This run uses the ASAP7 PDK with modified .lib files. The gates' delay, capacitance and power values were changed, so the results differ from those of the original ASAP7. The other PDK files (.lef, .gds, wire RC) are unchanged.

[config.mk]
export PLATFORM = asap7
export DESIGN_NAME = mem_wb_stage
export DESIGN_NICKNAME = d
export VERILOG_FILES = /design/src/rtl/mem_wb_stage_pkg.sv /design/src/rtl/mem_wb_stage_lsu_load_align.sv /design/src/rtl/mem_wb_stage.sv
export SDC_FILE = /design/constraint.sdc
export NUM_CORES = 1
export LEC_CHECK = 0
export BUFFER_PORTS_ARGS = -buffer_cell BUFx2_ASAP7_75t_R
export CAP_MARGIN = 5
export CORE_AREA = 0.5 0.5 15.3 15.5
export CORNER = WC
export CTS_CLUSTER_DIAMETER = 15
export CTS_CLUSTER_SIZE = 8
export DETAILED_ROUTE_END_ITERATION = 10
export DIE_AREA = 0 0 15.8 16
export PLACE_DENSITY = 0.88
export RECOVER_POWER = 100
export SKIP_CTS_REPAIR_TIMING = 1
export SYNTH_ARGS = -nofsm -noshare
export SYNTH_HDL_FRONTEND = slang
export SYNTH_SLANG_ARGS = --single-unit
export WC_NLDM_LIB_FILES = /design/modified/asap7sc7p5t_AO_RVT_SS_nldm_211120.lib /design/modified/asap7sc7p5t_INVBUF_RVT_SS_nldm_220122.lib /design/modified/asap7sc7p5t_OA_RVT_SS_nldm_211120.lib /design/modified/asap7sc7p5t_SIMPLE_RVT_SS_nldm_211120.lib /design/modified/asap7sc7p5t_SEQ_RVT_SS_nldm_220123.lib
[constraint.sdc]
# times in ps, capacitances in fF
create_clock -name clk -period 1105 [get_ports clk]
set_clock_uncertainty 20 [all_clocks]
set_input_delay 55.25 -clock clk [delete_from_list [all_inputs] [get_ports clk]]
set_output_delay 55.25 -clock clk [all_outputs]
set_load 1 [all_outputs]
[src/rtl/mem_wb_stage_pkg.sv]
// ----------------------------------------------------------------------------
// mem_wb_stage_pkg : memory-op / access-size encodings and FSM states
// Rev 1.0
// ----------------------------------------------------------------------------
`default_nettype none

package mem_wb_stage_pkg;

  typedef enum logic [1:0] {
    MEM_NONE  = 2'b00,
    MEM_LOAD  = 2'b01,
    MEM_STORE = 2'b10
  } mem_op_t;

  // Encodings follow RISC-V funct3 for loads/stores.
  typedef enum logic [2:0] {
    SZ_B  = 3'b000,
    SZ_H  = 3'b001,
    SZ_W  = 3'b010,
    SZ_BU = 3'b100,
    SZ_HU = 3'b101
  } mem_size_t;

  typedef enum logic [1:0] {
    ST_IDLE      = 2'b00,
    ST_LOAD_REQ  = 2'b01,
    ST_LOAD_DATA = 2'b10
  } state_t;

  // Unused size codes fall into the default and are reported as misaligned.
  function automatic logic is_misaligned(input logic [2:0] size, input logic [1:0] off);
    logic mis;
    mis = 1'b1;
    case (size)
      SZ_B, SZ_BU: mis = 1'b0;
      SZ_H, SZ_HU: mis = off[0];
      SZ_W:        mis = (off != 2'b00);
      default:     mis = 1'b1;
    endcase
    return mis;
  endfunction

endpackage

`default_nettype wire

[src/rtl/mem_wb_stage_lsu_load_align.sv]
// ----------------------------------------------------------------------------
// lsu_load_align : selects the addressed lane of a load word and extends it
// Rev 1.0
// ----------------------------------------------------------------------------
`default_nettype none

module lsu_load_align
  import mem_wb_stage_pkg::*;
#(
  parameter int XLEN = 32
) (
  input  logic [XLEN-1:0] data_i,
  input  logic [1:0]      offset_i,
  input  logic [2:0]      size_i,
  output logic [XLEN-1:0] value_o
);

  logic [XLEN-1:0] shifted;

  assign shifted = data_i >> {offset_i, 3'b000};

  always_comb begin
    value_o = '0;
    case (size_i)
      SZ_B:    value_o = {{(XLEN-8){shifted[7]}}, shifted[7:0]};
      SZ_H:    value_o = {{(XLEN-16){shifted[15]}}, shifted[15:0]};
      SZ_W:    value_o = shifted;
      SZ_BU:   value_o = {{(XLEN-8){1'b0}}, shifted[7:0]};
      SZ_HU:   value_o = {{(XLEN-16){1'b0}}, shifted[15:0]};
      default: value_o = '0;
    endcase
  end

endmodule

`default_nettype wire

[src/rtl/mem_wb_stage.sv]
// ----------------------------------------------------------------------------
// mem_wb_stage : register writeback, byte/half/word stores and loads to RAM
// Rev 1.0
// ----------------------------------------------------------------------------
`default_nettype none

module mem_wb_stage
  import mem_wb_stage_pkg::*;
#(
  parameter int XLEN   = 32,
  parameter int REG_AW = 5
) (
  input  logic              clk,
  input  logic              reset_n,
  input  logic              in_valid,
  output logic              in_ready,
  input  logic [XLEN-1:0]   alu_result,
  input  logic [1:0]        mem_op,
  input  logic [2:0]        mem_size,
  input  logic [XLEN-1:0]   store_data,
  input  logic [REG_AW-1:0] dst_addr,
  input  logic              dst_en,
  output logic              rd_ram_en,
  output logic [XLEN-1:0]   rd_ram_addr,
  input  logic [XLEN-1:0]   rd_ram_data,
  output logic              wr_ram_en,
  output logic [XLEN-1:0]   wr_ram_addr,
  output logic [XLEN-1:0]   wr_ram_data,
  output logic [3:0]        wr_ram_be,
  output logic              reg_wr_en,
  output logic [REG_AW-1:0] reg_wr_addr,
  output logic [XLEN-1:0]   reg_wr_data,
  output logic              misalign_err
);

  state_t              state_q, state_d;
  logic                rd_en_q, rd_en_d, wr_en_q, wr_en_d, rg_en_q, rg_en_d, mis_q, mis_d;
  logic [XLEN-1:0]     rd_addr_q, rd_addr_d, wr_addr_q, wr_addr_d, wr_data_q, wr_data_d;
  logic [3:0]          wr_be_q, wr_be_d;
  logic [REG_AW-1:0]   rg_addr_q, rg_addr_d, ld_dst_q, ld_dst_d;
  logic [XLEN-1:0]     rg_data_q, rg_data_d;
  logic [2:0]          ld_size_q, ld_size_d;
  logic [1:0]          ld_off_q, ld_off_d;
  logic                ld_wb_q, ld_wb_d;

  logic                accept, wb_ok, size_mis;
  logic [1:0]          off;
  logic [XLEN-1:0]     word_addr, load_value;

  assign in_ready  = (state_q == ST_IDLE);
  assign accept    = in_valid && in_ready;
  assign off       = alu_result[1:0];
  assign word_addr = {alu_result[XLEN-1:2], 2'b00};
  assign wb_ok     = dst_en && (dst_addr != '0);
  assign size_mis  = is_misaligned(mem_size, off);

  lsu_load_align #(.XLEN(XLEN)) u_align (
    .data_i   (rd_ram_data),
    .offset_i (ld_off_q),
    .size_i   (ld_size_q),
    .value_o  (load_value)
  );

  always_comb begin
    state_d   = state_q;
    rd_en_d   = 1'b0;
    wr_en_d   = 1'b0;
    rg_en_d   = 1'b0;
    mis_d     = 1'b0;
    rd_addr_d = rd_addr_q;
    wr_addr_d = wr_addr_q;
    wr_data_d = wr_data_q;
    wr_be_d   = wr_be_q;
    rg_addr_d = rg_addr_q;
    rg_data_d = rg_data_q;
    ld_dst_d  = ld_dst_q;
    ld_size_d = ld_size_q;
    ld_off_d  = ld_off_q;
    ld_wb_d   = ld_wb_q;
    case (state_q)
      ST_IDLE: begin
        if (accept) begin
          case (mem_op)
            MEM_NONE: begin
              rg_en_d = wb_ok;
              if (wb_ok) begin
                rg_addr_d = dst_addr;
                rg_data_d = alu_result;
              end
            end
            MEM_LOAD: begin
              if (size_mis) begin
                mis_d = 1'b1;
              end else begin
                rd_en_d   = 1'b1;
                rd_addr_d = word_addr;
                ld_size_d = mem_size;
                ld_off_d  = off;
                ld_dst_d  = dst_addr;
                ld_wb_d   = wb_ok;
                state_d   = ST_LOAD_REQ;
              end
            end
            MEM_STORE: begin
              // Stores only know B/H/W; the unsigned size codes are rejected too.
              if (size_mis || mem_size[2]) begin
                mis_d = 1'b1;
              end else begin
                wr_en_d   = 1'b1;
                wr_addr_d = word_addr;
                case (mem_size)
                  SZ_B: begin
                    wr_data_d = {4{store_data[7:0]}};
                    wr_be_d   = 4'b0001 << off;
                  end
                  SZ_H: begin
                    wr_data_d = {2{store_data[15:0]}};
                    wr_be_d   = 4'b0011 << {off[1], 1'b0};
                  end
                  default: begin
                    wr_data_d = store_data;
                    wr_be_d   = 4'b1111;
                  end
                endcase
              end
            end
            default: ;
          endcase
        end
      end
      ST_LOAD_REQ: state_d = ST_LOAD_DATA;
      ST_LOAD_DATA: begin
        // RAM data is valid during this cycle; write it back next cycle.
        state_d = ST_IDLE;
        rg_en_d = ld_wb_q;
        if (ld_wb_q) begin
          rg_addr_d = ld_dst_q;
          rg_data_d = load_value;
        end
      end
      default: state_d = ST_IDLE;
    endcase
  end

  always_ff @(posedge clk or negedge reset_n) begin
    if (!reset_n) begin
      state_q   <= ST_IDLE;
      rd_en_q   <= 1'b0;
      wr_en_q   <= 1'b0;
      rg_en_q   <= 1'b0;
      mis_q     <= 1'b0;
      rd_addr_q <= '0;
      wr_addr_q <= '0;
      wr_data_q <= '0;
      wr_be_q   <= '0;
      rg_addr_q <= '0;
      rg_data_q <= '0;
      ld_dst_q  <= '0;
      ld_size_q <= '0;
      ld_off_q  <= '0;
      ld_wb_q   <= 1'b0;
    end else begin
      state_q   <= state_d;
      rd_en_q   <= rd_en_d;
      wr_en_q   <= wr_en_d;
      rg_en_q   <= rg_en_d;
      mis_q     <= mis_d;
      rd_addr_q <= rd_addr_d;
      wr_addr_q <= wr_addr_d;
      wr_data_q <= wr_data_d;
      wr_be_q   <= wr_be_d;
      rg_addr_q <= rg_addr_d;
      rg_data_q <= rg_data_d;
      ld_dst_q  <= ld_dst_d;
      ld_size_q <= ld_size_d;
      ld_off_q  <= ld_off_d;
      ld_wb_q   <= ld_wb_d;
    end
  end

  assign rd_ram_en    = rd_en_q;
  assign rd_ram_addr  = rd_addr_q;
  assign wr_ram_en    = wr_en_q;
  assign wr_ram_addr  = wr_addr_q;
  assign wr_ram_data  = wr_data_q;
  assign wr_ram_be    = wr_be_q;
  assign reg_wr_en    = rg_en_q;
  assign reg_wr_addr  = rg_addr_q;
  assign reg_wr_data  = rg_data_q;
  assign misalign_err = mis_q;

endmodule

`default_nettype wire
[asap7_excerpts/config.mk]
# Excerpt of asap7/config.mk
# A value set with ?= is a default, which the design's own settings replace.
export DONT_USE_CELLS          = *x1p*_ASAP7* *xp*_ASAP7*
export DONT_USE_CELLS          += SDF* ICG*
export IO_PLACER_H             ?= M4
export IO_PLACER_V             ?= M5
export MIN_ROUTING_LAYER       ?= M2
export MIN_CLK_ROUTING_LAYER   ?= M4
export MAX_ROUTING_LAYER       ?= M7
[asap7_excerpts/tech.lef]
# Excerpt of asap7/lef/asap7_tech_1x_201209.lef
LAYER M1
  TYPE ROUTING ;
  DIRECTION VERTICAL ;
  PITCH 0.036 ;
  WIDTH 0.018 ;
END M1
LAYER M2
  TYPE ROUTING ;
  DIRECTION HORIZONTAL ;
  WIDTH 0.018 ;
  PITCH 0.045 0.036 ;
END M2
LAYER M3
  TYPE ROUTING ;
  DIRECTION VERTICAL ;
  PITCH 0.036 ;
  WIDTH 0.018 ;
END M3
LAYER M4
  TYPE ROUTING ;
  DIRECTION HORIZONTAL ;
  PITCH 0.048 ;
  WIDTH 0.024 ;
END M4
LAYER M5
  TYPE ROUTING ;
  DIRECTION VERTICAL ;
  PITCH 0.048 ;
  WIDTH 0.024 ;
END M5
LAYER M6
  TYPE ROUTING ;
  DIRECTION HORIZONTAL ;
  PITCH 0.064 ;
  WIDTH 0.032 ;
END M6
LAYER M7
  TYPE ROUTING ;
  DIRECTION VERTICAL ;
  PITCH 0.064 ;
  WIDTH 0.032 ;
  TYPE ROUTING ;
  DIRECTION VERTICAL ;
END M7
# Excerpt of asap7/lef/asap7sc7p5t_28_R_1x_220121a.lef
SITE asap7sc7p5t
  CLASS CORE ;
  SIZE 0.054 BY 0.270 ;
END asap7sc7p5t
[asap7_excerpts/setRC.tcl]
# Excerpt of asap7/setRC.tcl
# kohm/um and fF/um, for estimates until the routed wires are extracted.
set_layer_rc -layer M2 -resistance 4.62311E-02 -capacitance 1.84542E-01
set_layer_rc -layer M3 -resistance 3.63251E-02 -capacitance 1.53955E-01
set_layer_rc -layer M4 -resistance 2.03083E-02 -capacitance 1.89434E-01
set_layer_rc -layer M5 -resistance 1.93005E-02 -capacitance 1.71593E-01
set_layer_rc -layer M6 -resistance 1.18619E-02 -capacitance 1.76146E-01
set_layer_rc -layer M7 -resistance 1.25311E-02 -capacitance 1.47030E-01
set_wire_rc -signal -resistance 3.23151E-02 -capacitance 1.73323E-01
set_wire_rc -clock -resistance 5.13971E-02 -capacitance 1.44549E-01
[asap7_excerpts/modified/cells.lib]
/* Modified .lib (not the original ASAP7 values) */
/* An excerpt, not the whole library; the values are the modified ones that the flow read. It holds,
   for a selection of cell families, the type with the most total area after synthesis (run 1). Some
   cells of the worst setup path after layout (run 1) are included. Some of that path's arcs have
   their delay table, with only the index points near the path's slews and loads. Further tables are
   examples, with their first few index points only. Units and nominal conditions, the same in each
   file, are given once. Other cells, attributes and tables are omitted. */
/* /design/modified/asap7sc7p5t_AO_RVT_SS_nldm_211120.lib (modified) */
library (asap7sc7p5t_AO_RVT_SS_nldm_211120) {
  delay_model : table_lookup;
  capacitive_load_unit (1,ff);
  leakage_power_unit : "1pW";
  time_unit : "1ps";
  voltage_unit : "1V";
  nom_voltage : 0.63;
  lu_table_template (delay_template_7x7_x1) {
    variable_1 : input_net_transition;
    variable_2 : total_output_net_capacitance;
  }
  power_lut_template (power_template_7x7_x1) {
    variable_1 : input_transition_time;
    variable_2 : total_output_net_capacitance;
  }
  cell (AO21x1_ASAP7_75t_R) {
    area : 0.08748;
    leakage_power () {
      value : 989.253;
    }
    pin (Y) {
      direction : output;
      function : "(A1 * A2) + (B)";
      timing () {
        related_pin : "A2";
        timing_sense : positive_unate;
        timing_type : combinational;
        cell_fall (delay_template_7x7_x1) {
          index_1 ("160, 320");
          index_2 ("0.72, 1.44, 2.88");
          values ( \
            "73.6079, 80.254, 91.0643", \
            "92.1842, 99.3228, 110.787" \
          );
        }
      }
      internal_power () {
        related_pin : "B";
        when : "(!A1 * !A2)";
        rise_power (power_template_7x7_x1) {
          index_1 ("5, 10");
          index_2 ("0.72, 1.44, 2.88");
          values ( \
            "0.105686, 0.109153, 0.111803", \
            "0.102625, 0.106226, 0.109126" \
          );
        }
      }
    }
    pin (A1) {
      direction : input;
      capacitance : 0.478491;
    }
    pin (A2) {
      direction : input;
      capacitance : 0.491274;
    }
    pin (B) {
      direction : input;
      capacitance : 0.492101;
    }
  }
}
/* /design/modified/asap7sc7p5t_INVBUF_RVT_SS_nldm_220122.lib (modified) */
library (asap7sc7p5t_INVBUF_RVT_SS_nldm_211120) {
  lu_table_template (delay_template_7x7_x1) {
    variable_1 : input_net_transition;
    variable_2 : total_output_net_capacitance;
  }
  cell (BUFx2_ASAP7_75t_R) {
    area : 0.0729;
    leakage_power () {
      value : 2036.77;
    }
    pin (Y) {
      direction : output;
      function : "A";
      timing () {
        related_pin : "A";
        timing_sense : positive_unate;
        timing_type : combinational;
        cell_rise (delay_template_7x7_x1) {
          index_1 ("5, 10, 20");
          index_2 ("1.44, 2.88, 5.76");
          values ( \
            "29.5326, 35.9428, 47.6321", \
            "31.8281, 38.267, 49.836", \
            "36.1754, 42.5562, 54.2563" \
          );
        }
      }
    }
    pin (A) {
      direction : input;
      capacitance : 0.66858;
    }
  }
  cell (INVx1_ASAP7_75t_R) {
    area : 0.04374;
    leakage_power () {
      value : 608.156;
    }
    pin (Y) {
      direction : output;
      function : "!A";
    }
    pin (A) {
      direction : input;
      capacitance : 0.538252;
    }
  }
  cell (INVx2_ASAP7_75t_R) {
    area : 0.05832;
    pin (Y) {
      direction : output;
      function : "!A";
      timing () {
        related_pin : "A";
        timing_sense : negative_unate;
        timing_type : combinational;
        cell_fall (delay_template_7x7_x1) {
          index_1 ("160, 320");
          index_2 ("11.52, 23.04, 46.08");
          values ( \
            "95.9291, 136.1, 200.425", \
            "131.907, 188.889, 269.847" \
          );
        }
      }
    }
    pin (A) {
      direction : input;
      capacitance : 1.0317;
    }
  }
}
/* /design/modified/asap7sc7p5t_OA_RVT_SS_nldm_211120.lib (modified) */
library (asap7sc7p5t_OA_RVT_SS_nldm_211120) {
  lu_table_template (delay_template_7x7_x1) {
    variable_1 : input_net_transition;
    variable_2 : total_output_net_capacitance;
  }
  cell (OA21x2_ASAP7_75t_R) {
    area : 0.10206;
    leakage_power () {
      value : 1397.58;
    }
    pin (Y) {
      direction : output;
      function : "(A1 * B) + (A2 * B)";
      timing () {
        related_pin : "A1";
        timing_sense : positive_unate;
        timing_type : combinational;
        cell_rise (delay_template_7x7_x1) {
          index_1 ("5, 10");
          index_2 ("1.44, 2.88, 5.76");
          values ( \
            "29.5934, 35.2795, 45.2041", \
            "31.0938, 36.7878, 46.7156" \
          );
        }
      }
    }
    pin (A1) {
      direction : input;
      capacitance : 0.456574;
    }
    pin (A2) {
      direction : input;
      capacitance : 0.483202;
    }
    pin (B) {
      direction : input;
      capacitance : 0.473131;
    }
  }
}
/* /design/modified/asap7sc7p5t_SIMPLE_RVT_SS_nldm_211120.lib (modified) */
library (asap7sc7p5t_SIMPLE_RVT_SS_nldm_211120) {
  lu_table_template (delay_template_7x7_x1) {
    variable_1 : input_net_transition;
    variable_2 : total_output_net_capacitance;
  }
  power_lut_template (power_template_7x7_x1) {
    variable_1 : input_transition_time;
    variable_2 : total_output_net_capacitance;
  }
  cell (AND2x2_ASAP7_75t_R) {
    area : 0.08748;
    leakage_power () {
      value : 2055.2;
    }
    pin (Y) {
      direction : output;
      function : "(A * B)";
      internal_power () {
        related_pin : "B";
        rise_power (power_template_7x7_x1) {
          index_1 ("5, 10");
          index_2 ("1.44, 2.88");
          values ( \
            "0.149956, 0.15649", \
            "0.148122, 0.154223" \
          );
        }
      }
    }
    pin (A) {
      direction : input;
      capacitance : 0.456446;
    }
    pin (B) {
      direction : input;
      capacitance : 0.500196;
    }
  }
  cell (AND3x1_ASAP7_75t_R) {
    area : 0.08748;
    pin (Y) {
      direction : output;
      function : "(A * B * C)";
      timing () {
        related_pin : "B";
        timing_sense : positive_unate;
        timing_type : combinational;
        cell_rise (delay_template_7x7_x1) {
          index_1 ("80, 160");
          index_2 ("2.88, 5.76");
          values ( \
            "57.6703, 74.3146", \
            "67.9399, 84.8003" \
          );
        }
      }
    }
    pin (A) {
      direction : input;
      capacitance : 0.559641;
    }
    pin (B) {
      direction : input;
      capacitance : 0.521356;
    }
    pin (C) {
      direction : input;
      capacitance : 0.52055;
    }
  }
  cell (AND4x1_ASAP7_75t_R) {
    area : 0.10206;
    pin (Y) {
      direction : output;
      function : "(A * B * C * D)";
      timing () {
        related_pin : "D";
        timing_sense : positive_unate;
        timing_type : combinational;
        cell_rise (delay_template_7x7_x1) {
          index_1 ("40, 80");
          index_2 ("11.52, 23.04, 46.08");
          values ( \
            "107.964, 172.152, 300.253", \
            "113.165, 177.366, 305.476" \
          );
        }
      }
    }
    pin (A) {
      direction : input;
      capacitance : 0.564122;
    }
    pin (B) {
      direction : input;
      capacitance : 0.52116;
    }
    pin (C) {
      direction : input;
      capacitance : 0.517455;
    }
    pin (D) {
      direction : input;
      capacitance : 0.537011;
    }
  }
  cell (NAND2x1_ASAP7_75t_R) {
    area : 0.08748;
    leakage_power () {
      value : 1091.29;
    }
    pin (Y) {
      direction : output;
      function : "(!A) + (!B)";
      timing () {
        related_pin : "A";
        timing_sense : negative_unate;
        timing_type : combinational;
        cell_rise (delay_template_7x7_x1) {
          index_1 ("5, 10");
          index_2 ("0.72, 1.44");
          values ( \
            "13.8885, 18.2924", \
            "15.414, 19.8557" \
          );
        }
      }
    }
    pin (A) {
      direction : input;
      capacitance : 1.00814;
    }
    pin (B) {
      direction : input;
      capacitance : 1.00764;
    }
  }
  cell (NOR2x1_ASAP7_75t_R) {
    area : 0.08748;
    leakage_power () {
      value : 1284.9;
    }
    pin (Y) {
      direction : output;
      function : "(!A * !B)";
      timing () {
        related_pin : "A";
        timing_sense : negative_unate;
        timing_type : combinational;
        cell_rise (delay_template_7x7_x1) {
          index_1 ("5, 10, 20");
          index_2 ("0.72, 1.44, 2.88");
          values ( \
            "14.5025, 19.3386, 28.9052", \
            "16.1999, 21.0719, 30.6778", \
            "19.1383, 24.0467, 33.7111" \
          );
        }
      }
    }
    pin (A) {
      direction : input;
      capacitance : 1.25987;
    }
    pin (B) {
      direction : input;
      capacitance : 1.28058;
    }
  }
  cell (OR2x2_ASAP7_75t_R) {
    area : 0.08748;
    leakage_power () {
      value : 1293.65;
    }
    pin (Y) {
      direction : output;
      function : "(A) + (B)";
      timing () {
        related_pin : "A";
        timing_sense : positive_unate;
        timing_type : combinational;
        cell_rise (delay_template_7x7_x1) {
          index_1 ("5, 10");
          index_2 ("1.44, 2.88");
          values ( \
            "23.0591, 27.7495", \
            "24.7237, 29.4097" \
          );
        }
      }
    }
    pin (A) {
      direction : input;
      capacitance : 0.596023;
    }
    pin (B) {
      direction : input;
      capacitance : 0.613394;
    }
  }
  cell (TIEHIx1_ASAP7_75t_R) {
    area : 0.04374;
    leakage_power () {
      value : 1.03824;
    }
    pin (H) {
      direction : output;
      function : "1";
    }
  }
}
/* /design/modified/asap7sc7p5t_SEQ_RVT_SS_nldm_220123.lib (modified) */
library (asap7sc7p5t_SEQ_RVT_SS_nldm_220123) {
  lu_table_template (delay_template_7x7) {
    variable_1 : input_net_transition;
    variable_2 : total_output_net_capacitance;
  }
  power_lut_template (passive_power_template_7x1) {
    variable_1 : input_transition_time;
  }
  cell (DFFASRHQNx1_ASAP7_75t_R) {
    area : 0.37908;
    leakage_power () {
      value : 4204.61;
    }
    pin (QN) {
      direction : output;
      function : "IQN";
      timing () {
        related_pin : "CLK";
        timing_sense : non_unate;
        timing_type : rising_edge;
        cell_rise (delay_template_7x7) {
          index_1 ("20, 40");
          index_2 ("2.88, 5.76, 11.52, 23.04");
          values ( \
            "123.126, 149.903, 196.453, 285.553", \
            "131.429, 158.215, 204.84, 294.043" \
          );
        }
      }
    }
    pin (CLK) {
      direction : input;
      capacitance : 0.455681;
      internal_power () {
        when : "(!D * !RESETN * !SETN * !QN)";
        rise_power (passive_power_template_7x1) {
          index_1 ("5, 10");
          values ( \
            "0.212268, 0.210696" \
          );
        }
      }
    }
    pin (D) {
      direction : input;
      capacitance : 0.554202;
    }
    pin (RESETN) {
      direction : input;
      capacitance : 0.739226;
    }
    pin (SETN) {
      direction : input;
      capacitance : 1.07773;
    }
    ff (IQN,IQNN) {
      clear : "!SETN";
      clocked_on : "CLK";
      next_state : "!D";
      preset : "!RESETN";
    }
  }
}
The following results are with the modified .lib, not the original.
* Cells and area after synthesis (run 1), for the excerpt's cell types *
cells by type
  library cell      count  total area (um^2)
  DFFASRHQNx1       150    56.862
  AO21x1            196    17.146
  AND2x2            102    8.923
  OA21x2            75     7.654
  INVx1             172    7.523
  BUFx2             49     3.572
  AND3x1            21     1.837
  NAND2x1           18     1.575
  NOR2x1            10     0.875
  OR2x2             8      0.700
  AND4x1            5      0.510
  INVx2             2      0.117
  TIEHIx1           1      0.044
  other types (22)  86     11.008
  all cells         895    118.346

* Slew, load and delay along the final worst setup path (run 1) *
Loads are pin plus wire capacitance. Wire resistance can move a delay away from a plain table lookup.

launch
  kind = register to register
  clock arrival at the launching flip-flop = 175.7 ps

arc by arc
  library cell  pins       transitions   input wire delay (ps)  input slew (ps)  load capacitance (fF)  cell delay (ps)
  DFFASRHQNx1   CLK -> QN  rise -> rise  0.0                    36.6             6.01                   158.7
  AND3x1        B -> Y     rise -> rise  0.2                    127.6            3.82                   69.1
  AND4x1        D -> Y     rise -> rise  0.3                    57.4             38.20                  250.8
  INVx2         A -> Y     rise -> fall  7.7                    510.7            25.01                  257.6
  AO21x1        A2 -> Y    fall -> fall  8.2                    290.9            1.12                   92.7

at the end point
  arrival = 1,021.2 ps
  data required time = 1,244.4 ps
  slack = 223.2 ps

The following results are with the modified .lib, not the original.
==> results of run 1 <==
[power by group]
group          internal (uW)  switching [uW]
sequential               156            14.0
combinational            123            89.1
clock                   88.3            63.5
[kinds of logic (layout without fill, tap and decap cells)]
group	Yosys count	in the layout	share of synthesized area
other	2	154	0.000739
buffers and inverters	232	741	0.104
DFF	150	150	0.480
and+or+nand+nor	171	171	0.130
AOI/OAI and AO/OA	340	340	0.285
[per-stage QoR]
stage,cell area [um2],hold slack (ps),utilization,cells
final,169,-44.6,0.774,1666
after global routing,169,-55.3,0.774,1666
after CTS,150,-118,0.684,1387
after detailed placement,142,71.3,0.650,1355
after global placement,142,71.2,0.650,1355
after floorplan,125,1.35,-,1047
[layer usage]
layer | share of wire | vias to the layer above | global-route usage
M1 | - | 4058 | -
M6 | 0 | 2 | 0
M4 | 0.17 | 263 | 0.0411
M7 | 0.00027 | - | 0
M3 | 0.51 | 1387 | 0.260
M5 | 0.052 | 2 | 0.0472
M2 | 0.27 | 5899 | 0.329
[synth_stat cells (2+ instances only)]
library cell,n,area share
BUFx6f,3,0.0037
INVx1,172,0.064
AO21x1,196,0.14
OR3x1,3,0.0022
BUFx2,49,0.030
NOR2x1,10,0.0074
AO22x2,8,0.0099
OR2x2,8,0.0059
AO22x1,8,0.0089
OA211x2,15,0.015
AND2x2,102,0.075
NAND2x1,18,0.013
INVx2,2,0.00099
AND3x1,21,0.016
AOI21x1,15,0.015
DFFASRHQNx1,150,0.48
AO221x1,3,0.0037
AO32x1,15,0.015
BUFx3,3,0.0022
AND4x1,5,0.0043
OA21x2,75,0.065
[how the worst max path moves through the flow]
stage | start | endpoint | slack [ps] | cells after the start
floorplan | state_q[0] | reg_wr_data[10] | 584 | 7
global placement | state_q[0] | reg_wr_data[24] | 415 | 6
detailed placement | state_q[0] | reg_wr_data[29] | 398 | 6
CTS | state_q[0] | reg_wr_data[29] | 386 | 6
global route | state_q[0] | rd_ram_addr[13] | 206 | 4
finish | state_q[0] | rd_ram_addr[13] | 223 | 4
[placed cells by master, fill, tap and decap left out]
cell,count
CKINVDCx8,1
TIELOx1,4
BUFx10,16
DFFASRHQNx1,150
NOR2x1,11
TIEHIx1,150
INVx1,174
OR5x1,1
INVx5,2
AO211x2,1
AND5x1,1
AO21x1,196
BUFx4,1
AND3x1,21
BUFx12f,3
OA21x2,75
AND2x2,102
BUFx2,534
AO32x1,15
OA31x2,1
INVx2,1
OAI22x1,1
INVx4,1
AO22x2,1
CKINVDCx5p33,1
CKINVDCx6p67,6
AO22x1,15
AO31x2,1
OA211x2,15
OR2x2,8
INVx8,1
AO221x1,3
AOI21x1,15
OR3x1,3
AND4x1,6
NAND2x1,18
OA22x2,1
[worst max-delay path, stage by stage (launching register included)]
cell and delay (ps):
DFFASRHQNx1 159, AND3x1 69, AND4x1 251, INVx2 258, AO21x1 93
[area by class of cell]
cell class	instances	area (um2)
inverters	175	7.67
clock inverters	12	3.18
clock buffers	20	4.16
repair buffers	534	38.9
multi-input cells	511	48.7
fillers	863	49.5
well taps	110	3.21
flip-flops and latches	150	56.9
tie cells	154	6.74
[state kept, by name (all words and copies together), names as in the netlist, 2 cells and up]
name         count
reg_wr_data     32
wr_ram_be        4
state_q          2
ld_size_q        3
reg_wr_addr      5
rd_ram_addr     30
ld_off_q         2
wr_ram_addr     30
wr_ram_data     32
ld_dst_q         5
==> run summary, run 1 <==
Status
* complete, but fails checks — status
* hold timing, slew limit — violations in the final reports

Clocking
* BUFx4 — root cell of the clock tree
* built — CTS tree
* 176 ps — Clk Latency, worst-skew pair
* 37 ps — Clk pin slew, worst setup/hold paths
* 150 — sink count of the clock tree
* 17 — number of CTS-inserted buffers
* 4 — deepest level of the CTS H-tree
* 2 — number of buffers between clock root and the deepest sink

Logic synthesis
* 895 — number of standard cells after synthesis
* DFFASRHQNx1 — Main synth FF type
* 150 — FF+latch count, synth
* 0.132 um2 — synthesized area per cell
* 118 um2 — Post-Syn Area
* 1.00 — fraction of registers with async set/reset
* 35 — count of distinct cell types in the synthesized netlist
* 0.480 — share of the yosys chip area belonging to registers
* 1 — yosys warns

Worst setup path
* 1244 ps — required time at the worst-slack endpoint
* state_q[0] — startpoint of the worst-slack reg-to-reg timing path
* 4 — path depth of the worst reg2reg path
* flop — Crit. End Element
* 1021 ps — arrival time reported for the critical path endpoint
* flop to flop — critical path type
* 49 — biggest fanout along the worst timing path
* flop — Startpoint Class
* rd_ram_addr[13] — capture instance of the worst register-to-register path
* 223 ps — worst setup slack for register-to-register paths

Drt
* 977 um — M2 routed wirelength after detailed routing
* 0 — remaining number of nets flagged by the antenna check after routing
* 615 um — M4 routed wirelength
* 3670 um — final wirelength
* 334 — First DRT Iteration DRCs
* 6.97 — detailed-route vias per instance
* 0 — Post-route DRC
* 2.20 um — Routed WL per cell
* 4 — router iterations before antenna repair
* 11600 — vias after detailed routing
* 1880 um — M3 routed WL

Timing
* 1130 MHz — FMAX
* 4 — Hold Vio Cnt, Final
* 0.798 — portion of the clock cycle consumed by the worst path in the final layout
* no — setup repair after global routing missed its margin
* 0 ps — final sum of negative setup slack
* 223 ps — slack of the critical path
* -1.31 — headroom to the max-slew limit
* 0 — Final setup viols
* 738 ps — transition time at the pin with the least slew margin
* 258 — Final Max Tran Viols
* -44.6 ps — final hold slack
* 882 ps — min Tclk post-route

Floorplanning
* 15.8 um — die extent in x
* 252 — number of ports placed on the die boundary
* 219 um2 — core outline area
* 16 um — Die Ht
* 253 um2 — die area
* 55 — Placement Rows
* 0.541 — starting utilization of the core area

Global route
* 88 — maximum number of pins on one net before global-route repair
* 9071 — number of global-route vias before repair
* 4430 um — first-pass GRT wire length
* 0.136 — all-layer global routing usage
* 0 — leftover overflow at the end of global routing

Cells and area
* 1653 — Total Nets Final
* 43.2% — Area Growth Syn to Fin
* 0 — Antenna Cells
* 0.496 — share of cells above drive strength 1

Min path
* input pin to flop — class of the tightest hold or removal check
* store_data[24] — start point of the worst min-delay path
* wr_ram_data[24] — worst min-delay path endpoint
* 4 — number of cells traversed by the worst hold path

Placed design
* 2130 um — DPL Wire Length
* 247 — Port Buf Inserts
* 0.581 — routability cong.
* 398 ps — Worst Setup Slack post-DPL

Power and ir drop
* 1.60 uW — Lkg Pwr
* 3160 mW/mm2 — cell area power density
* 0.00162 V — maximum ir drop on the vdd rail
* 535 uW — Total Power Consumption

Run
* 0 — total of max-cap violations

(Power assumes the default switching activity.)
==> inputs of run 2 (changes only) <==
--- a/config.mk
+++ b/config.mk
@@ -7,13 +7,13 @@
 export LEC_CHECK = 0
 export BUFFER_PORTS_ARGS = -buffer_cell BUFx2_ASAP7_75t_R
 export CAP_MARGIN = 5
-export CORE_AREA = 0.5 0.5 15.3 15.5
+export CORE_AREA = 0.5 0.5 15.5 15.7
 export CORNER = WC
 export CTS_CLUSTER_DIAMETER = 15
 export CTS_CLUSTER_SIZE = 8
 export DETAILED_ROUTE_END_ITERATION = 10
-export DIE_AREA = 0 0 15.8 16
-export PLACE_DENSITY = 0.88
+export DIE_AREA = 0 0 16 16.2
+export PLACE_DENSITY = 0.86
 export RECOVER_POWER = 100
 export SKIP_CTS_REPAIR_TIMING = 1
 export SYNTH_ARGS = -nofsm -noshare
==> constraint.sdc (replaced) <==
# times in ps, capacitances in fF
create_clock -name clk -period 840 [get_ports clk]
set_clock_uncertainty 20 [all_clocks]
set_input_delay 42 -clock clk [delete_from_list [all_inputs] [get_ports clk]]
set_output_delay 42 -clock clk [all_outputs]
set_load 1 [all_outputs]
The following results are with the modified .lib, not the original.
==> run 2 against run 1 <==
- the run still ends with hold timing, slew limit unresolved
- wire length is 3.7% lower
- worst setup slack worse by 150 ps
- non-clock buffer count is 2 higher
- sequential power is 30% higher
- design area is 0.16% lower
- worst hold slack worse by 17 ps
- final cell count is 0.24% higher
- flip-flop and latch count stayed put
==> run summary, run 2 (synthesized netlist as in run 1, its figures left out) <==
Timing
* 251 — Final Max Tran Viols
* 0 — Final setup viols
* -1.21 — headroom to the max-slew limit
* 763 ps — min Tclk post-route
* 76.9 ps — slack of the critical path
* 20 — Hold Vio Cnt, Final
* no — setup repair after global routing missed its margin
* 1310 MHz — FMAX
* 0.908 — portion of the clock cycle consumed by the worst path in the final layout
* -62.0 ps — final hold slack
* 0 ps — final sum of negative setup slack
* 708 ps — transition time at the pin with the least slew margin

Cells and area
* 42.9% — Area Growth Syn to Fin
* 0.503 — share of cells above drive strength 1
* BUFx2 — leading cell type in the layout, fill and taps excluded
* 1655 — Total Nets Final
* BUFx2, AO21x1, INVx1 — most used cells in the layout excluding fill and tap cells
* 169 um2 — cell area after layout
* 0 — Antenna Cells
* 1670 — non-filler cells, final

Floorplanning
* 259 um2 — die area
* 16 um — die extent in x
* 16.2 um — Die Ht
* 252 — number of ports placed on the die boundary
* 56 — Placement Rows
* 0.523 — starting utilization of the core area
* 226 um2 — core outline area

Worst setup path
* reg_wr_data[10] — capture instance of the worst register-to-register path
* AND3x1, AND5x1, NOR2x2, INVx3, OA21x2, AO22x2 — series of cell instances along the critical path
* flop — Crit. End Element
* flop to flop — critical path type
* 876 ps — arrival time reported for the critical path endpoint
* 77 ps — worst setup slack for register-to-register paths
* 6 — path depth of the worst reg2reg path
* state_q[0] — worst setup path startpoint
* 953 ps — required time at the worst-slack endpoint
* 153 ps — crit-path max cell delay
* 37 — biggest fanout along the worst timing path
* reg_wr_data[10] — worst setup path end
* flop — Startpoint Class
* DFFASRHQNx1 — CP max-delay cell
* state_q[0] — startpoint of the worst-slack reg-to-reg timing path

Drt
* 4 — router iterations before antenna repair
* 0 — Post-route DRC
* 2.11 um — Routed WL per cell
* 0 — remaining number of nets flagged by the antenna check after routing
* 6.81 — detailed-route vias per instance
* 319 — First DRT Iteration DRCs
* 528 um — M4 routed wirelength
* 11400 — vias after detailed routing
* 1860 um — M3 routed WL
* 1000 um — M2 routed wirelength after detailed routing
* 3530 um — final wirelength

Placed design
* 179 ps — Worst Setup Slack post-DPL
* 2150 um — DPL Wire Length
* 143 um2 — placed cell areas
* 0.584 — routability cong.
* 1358 — cell total after placement
* 247 — Port Buf Inserts

Power and ir drop
* 1.61 uW — Lkg Pwr
* 0.00202 V — maximum ir drop on the vdd rail
* 4140 mW/mm2 — cell area power density

Global route
* 85 — maximum number of pins on one net before global-route repair
* 8964 — number of global-route vias before repair
* 4490 um — first-pass GRT wire length
* 0.135 — all-layer global routing usage
* 0 — leftover overflow at the end of global routing

Clocking
* 174 ps — Clk Latency, worst-skew pair
* 17 — number of CTS-inserted buffers
* 2 — number of buffers between clock root and the deepest sink
* built — CTS tree
* 34 ps — Clk pin slew, worst setup/hold paths
* 4 — deepest level of the CTS H-tree
* BUFx4 — root cell of the clock tree
* 150 — sink count of the clock tree

Min path
* input pin to flop — class of the tightest hold or removal check

Status
* hold timing, slew limit — violations in the final reports
* complete, but fails checks — status

Run
* 0 — total of max-cap violations

run 2: cell count changes in the layout (fill, tap and decap cells not counted), moves of 3 or more:
cell and change:
CKINVDCx6p67 -5, AO22x1 -7, AO22x2 +7, CKINVDCx5p33 +3
run 2: how the worst min path moves through the flow:
stage | start | slack [ps] | cells after the start | to
global placement | mem_op[0] | 58 | 2 | state_q[0]
floorplan | reset_n | -12 | 0 | ld_dst_q[0]
CTS | mem_op[0] | -129 | 2 | state_q[0]
detailed placement | mem_op[0] | 58 | 2 | state_q[0]
global route | in_valid | -67 | 4 | state_q[0]
finish | in_valid | -62 | 4 | state_q[0]
run 2: worst max-delay path, delay by kind of cell (launching register included):
| kind | cells | cell delay (ps) |
|---|---|---|
| DFF | 1 | 153 |
| and+or+nand+nor | 3 | 337 |
| buffers and inverters | 1 | 102 |
| AOI/OAI and AO/OA | 2 | 95 |
run 2: per-stage QoR:
step / power [uW] / utilization
global route: 717 / 0.748
global placement: 460 / 0.630
CTS: 657 / 0.659
detailed placement: 463 / 0.630
floorplan: 376 / -
finish: 700 / 0.748
run 2: cell type report:
class                           instances  area [um2]
Sequential cell                       150        56.9
Multi-Input combinational cell        511        48.9
Tie cell                              154        6.74
Fill cell                            1003        57.0
Timing Repair Buffer                  536        39.2
Clock inverter                         11        2.26
Tap cell                              112        3.27
Clock buffer                           21        4.30
Inverter                              175        7.70
run 2: report_power, final:
| part | total (uW) | internal (uW) | switching (uW) |
|---|---|---|---|
| combinational | 281 | 163 | 116 |
| sequential | 223 | 206 | 16.9 |
| clock | 196 | 117 | 78.8 |
run 2: per-layer routing:
| metal | up-vias | part of all wire | track usage |
|---|---|---|---|
| M7 | - | 0 | 0 |
| M6 | 0 | 0 | 0 |
| M5 | 6 | 0.041 | 0.0441 |
| M4 | 209 | 0.15 | 0.0414 |
| M3 | 1159 | 0.53 | 0.260 |
| M2 | 5937 | 0.28 | 0.320 |
| M1 | 4062 | - | - |
==> inputs of run 3 (changes only) <==
--- a/config.mk
+++ b/config.mk
@@ -7,12 +7,14 @@
 export LEC_CHECK = 0
 export BUFFER_PORTS_ARGS = -buffer_cell BUFx2_ASAP7_75t_R
 export CAP_MARGIN = 5
-export CORE_AREA = 0.5 0.5 15.5 15.7
+export CELL_PAD_IN_SITES_DETAIL_PLACEMENT = 1
+export CELL_PAD_IN_SITES_GLOBAL_PLACEMENT = 2
+export CORE_AREA = 1 1 19.8 20
 export CORNER = WC
 export CTS_CLUSTER_DIAMETER = 15
 export CTS_CLUSTER_SIZE = 8
 export DETAILED_ROUTE_END_ITERATION = 10
-export DIE_AREA = 0 0 16 16.2
+export DIE_AREA = 0 0 20.8 21
 export PLACE_DENSITY = 0.86
 export RECOVER_POWER = 100
 export SKIP_CTS_REPAIR_TIMING = 1
The following results are with the modified .lib, not the original.
==> run 3 against run 2 <==
- the flow still finishes with violations (hold timing, slew limit)
- sequential power hardly changed
- clock power hardly changed
- core utilization is 27 points lower
- fmax is 5.2% higher
- count of clock-buffer cells in the layout is 1 lower
- worst setup slack better by 38 ps
- total power hardly changed
- global-route usage is 3.9 points lower
- first-iteration DRC count is 40% lower
- critical path type unchanged
- critical endpoint is now reg_wr_data[8]
- largest power group unchanged
==> run summary, run 3 (synthesized netlist as in run 1, its figures left out) <==
Status
* complete, but fails checks — status
* hold timing, slew limit — violations in the final reports

Worst setup path
* 953 ps — required time at the worst-slack endpoint
* 839 ps — arrival time reported for the critical path endpoint
* 22 — biggest fanout along the worst timing path
* state_q[0] — startpoint of the worst-slack reg-to-reg timing path
* 6 — path depth of the worst reg2reg path
* reg_wr_data[8] — capture instance of the worst register-to-register path
* flop to flop — critical path type
* flop — Crit. End Element
* 115 ps — worst setup slack for register-to-register paths
* flop — Startpoint Class

Run
* 0 — total of max-cap violations

Cells and area
* 56.9 um2 — sequential standard cell area
* 1660 — Total Nets Final
* 2615 — final-layout fill cell count
* 43.9% — Area Growth Syn to Fin
* BUFx2, AO21x1, INVx1 — most used cells in the layout excluding fill and tap cells
* BUFx2 — leading cell type in the layout, fill and taps excluded
* 0.481 — final cell utilization of the core
* 49.0 um2 — area taken by multi-input logic gates
* 0 — Antenna Cells
* 0.502 — share of cells above drive strength 1

Timing
* 0.864 — portion of the clock cycle consumed by the worst path in the final layout
* -71.2 ps — final hold slack
* 0 — Final setup viols
* -1.56 — headroom to the max-slew limit
* 820 ps — transition time at the pin with the least slew margin
* no — setup repair after global routing missed its margin
* 0 ps — final sum of negative setup slack
* 725 ps — min Tclk post-route
* 39 — Hold Vio Cnt, Final
* 1380 MHz — FMAX
* 244 — Final Max Tran Viols

Clocking
* 17 — number of CTS-inserted buffers
* 34 ps — Clk pin slew, worst setup/hold paths
* 4 — deepest level of the CTS H-tree
* BUFx4 — root cell of the clock tree
* 2 — number of buffers between clock root and the deepest sink
* 150 — sink count of the clock tree
* 177 ps — Clk Latency, worst-skew pair
* built — CTS tree

Power and ir drop
* 0.405 — combinational fraction of design power
* 215 uW — net load switching power
* 1.62 uW — Lkg Pwr
* 483 uW — Power Internal
* 4110 mW/mm2 — cell area power density
* 0.318 — portion of total power attributed to sequential cells
* 0.277 — Clk network pwr share
* 0.00146 V — maximum ir drop on the vdd rail
* 0.307 — sw frac

Placed design
* 2580 um — DPL Wire Length
* 247 — Port Buf Inserts
* 0.573 — routability cong.

Drt
* 4 — router iterations before antenna repair
* 11100 — vias after detailed routing
* 0 — remaining number of nets flagged by the antenna check after routing
* 6.54 — detailed-route vias per instance
* 191 — First DRT Iteration DRCs
* 2.35 um — Routed WL per cell
* 0 — Post-route DRC
* 4000 um — final wirelength

Min path
* wr_ram_data[10] — worst min-delay path endpoint
* store_data[10] — start point of the worst min-delay path
* 3 — number of cells traversed by the worst hold path
* input pin to flop — class of the tightest hold or removal check

Floorplanning
* 0.334 — starting utilization of the core area
* 437 um2 — die area
* 252 — number of ports placed on the die boundary
* 20.8 um — die extent in x
* 70 — Placement Rows
* 354 um2 — core outline area
* 21 um — Die Ht

Global route
* 0.0958 — all-layer global routing usage
* 5120 um — first-pass GRT wire length
* 0 — leftover overflow at the end of global routing
* 9285 — number of global-route vias before repair
* 97 — maximum number of pins on one net before global-route repair

run 3: changes by cell type in the layout (fill, tap and decap cells not counted), sizes merged:
cell,delta
BUF,+4
INV,+1
run 3: power groups by stage:
| stage | registers [uW] | logic (uW) | clock network, uW |
|---|---|---|---|
| 5_1_grt | 224 | 297 | 201 |
| 3_3_place_gp | 225 | 241 | 0 |
| 4_1_cts | 222 | 244 | 196 |
| 3_5_place_dp | 226 | 243 | 0 |
| 6_report | 222 | 283 | 194 |
| 2_1_floorplan | 223 | 153 | 0 |
run 3: critical path, cell delays in order (launching register included):
cell,delay (ps)
DFFASRHQNx1,152
AND3x1,70
AND5x2,96
NOR2x2,73
INVx1,149
OA21x2,67
AO22x1,45
run 3: final cells by class:
class | count | share of cell area
Clock inverter | 12 | 0.0140
Inverter | 175 | 0.0450
Tie cell | 154 | 0.0396
Clock buffer | 20 | 0.0237
Multi-Input combinational cell | 511 | 0.288
Sequential cell | 150 | 0.334
Timing Repair Buffer | 541 | 0.232
Tap cell | 140 | 0.0240
run 3: how the worst max path moves through the flow:
stage / startpoint / endpoint / cells after the start
floorplan: state_q[0] / reg_wr_data[10] / 7
global placement: state_q[0] / reg_wr_data[7] / 6
detailed placement: state_q[0] / reg_wr_data[7] / 6
CTS: state_q[0] / reg_wr_data[7] / 6
global route: state_q[0] / reg_wr_data[12] / 6
finish: state_q[0] / reg_wr_data[8] / 6
run 3: through the flow:
stage | hold slack (ps) | instance area [um2] | cells | total power, uW | worst slack (ps)
2_1_floorplan | -11.9 | 125 | 1047 | 376 | 319
3_3_place_gp | 59.2 | 143 | 1386 | 466 | 198
3_5_place_dp | 58.9 | 143 | 1386 | 468 | 188
4_1_cts | -138 | 150 | 1418 | 662 | 178
5_1_grt | -82.4 | 170 | 1703 | 722 | 91.2
6_report | -71.2 | 170 | 1703 | 699 | 115
run 3: layer usage:
metal	up-vias	track usage	wire, um
M1	4072	-	-
M2	6174	0.208	1420
M3	702	0.193	2030
M4	193	0.0314	367
M5	2	0.0376	177
M6	0	0	0
M7	-	0	0
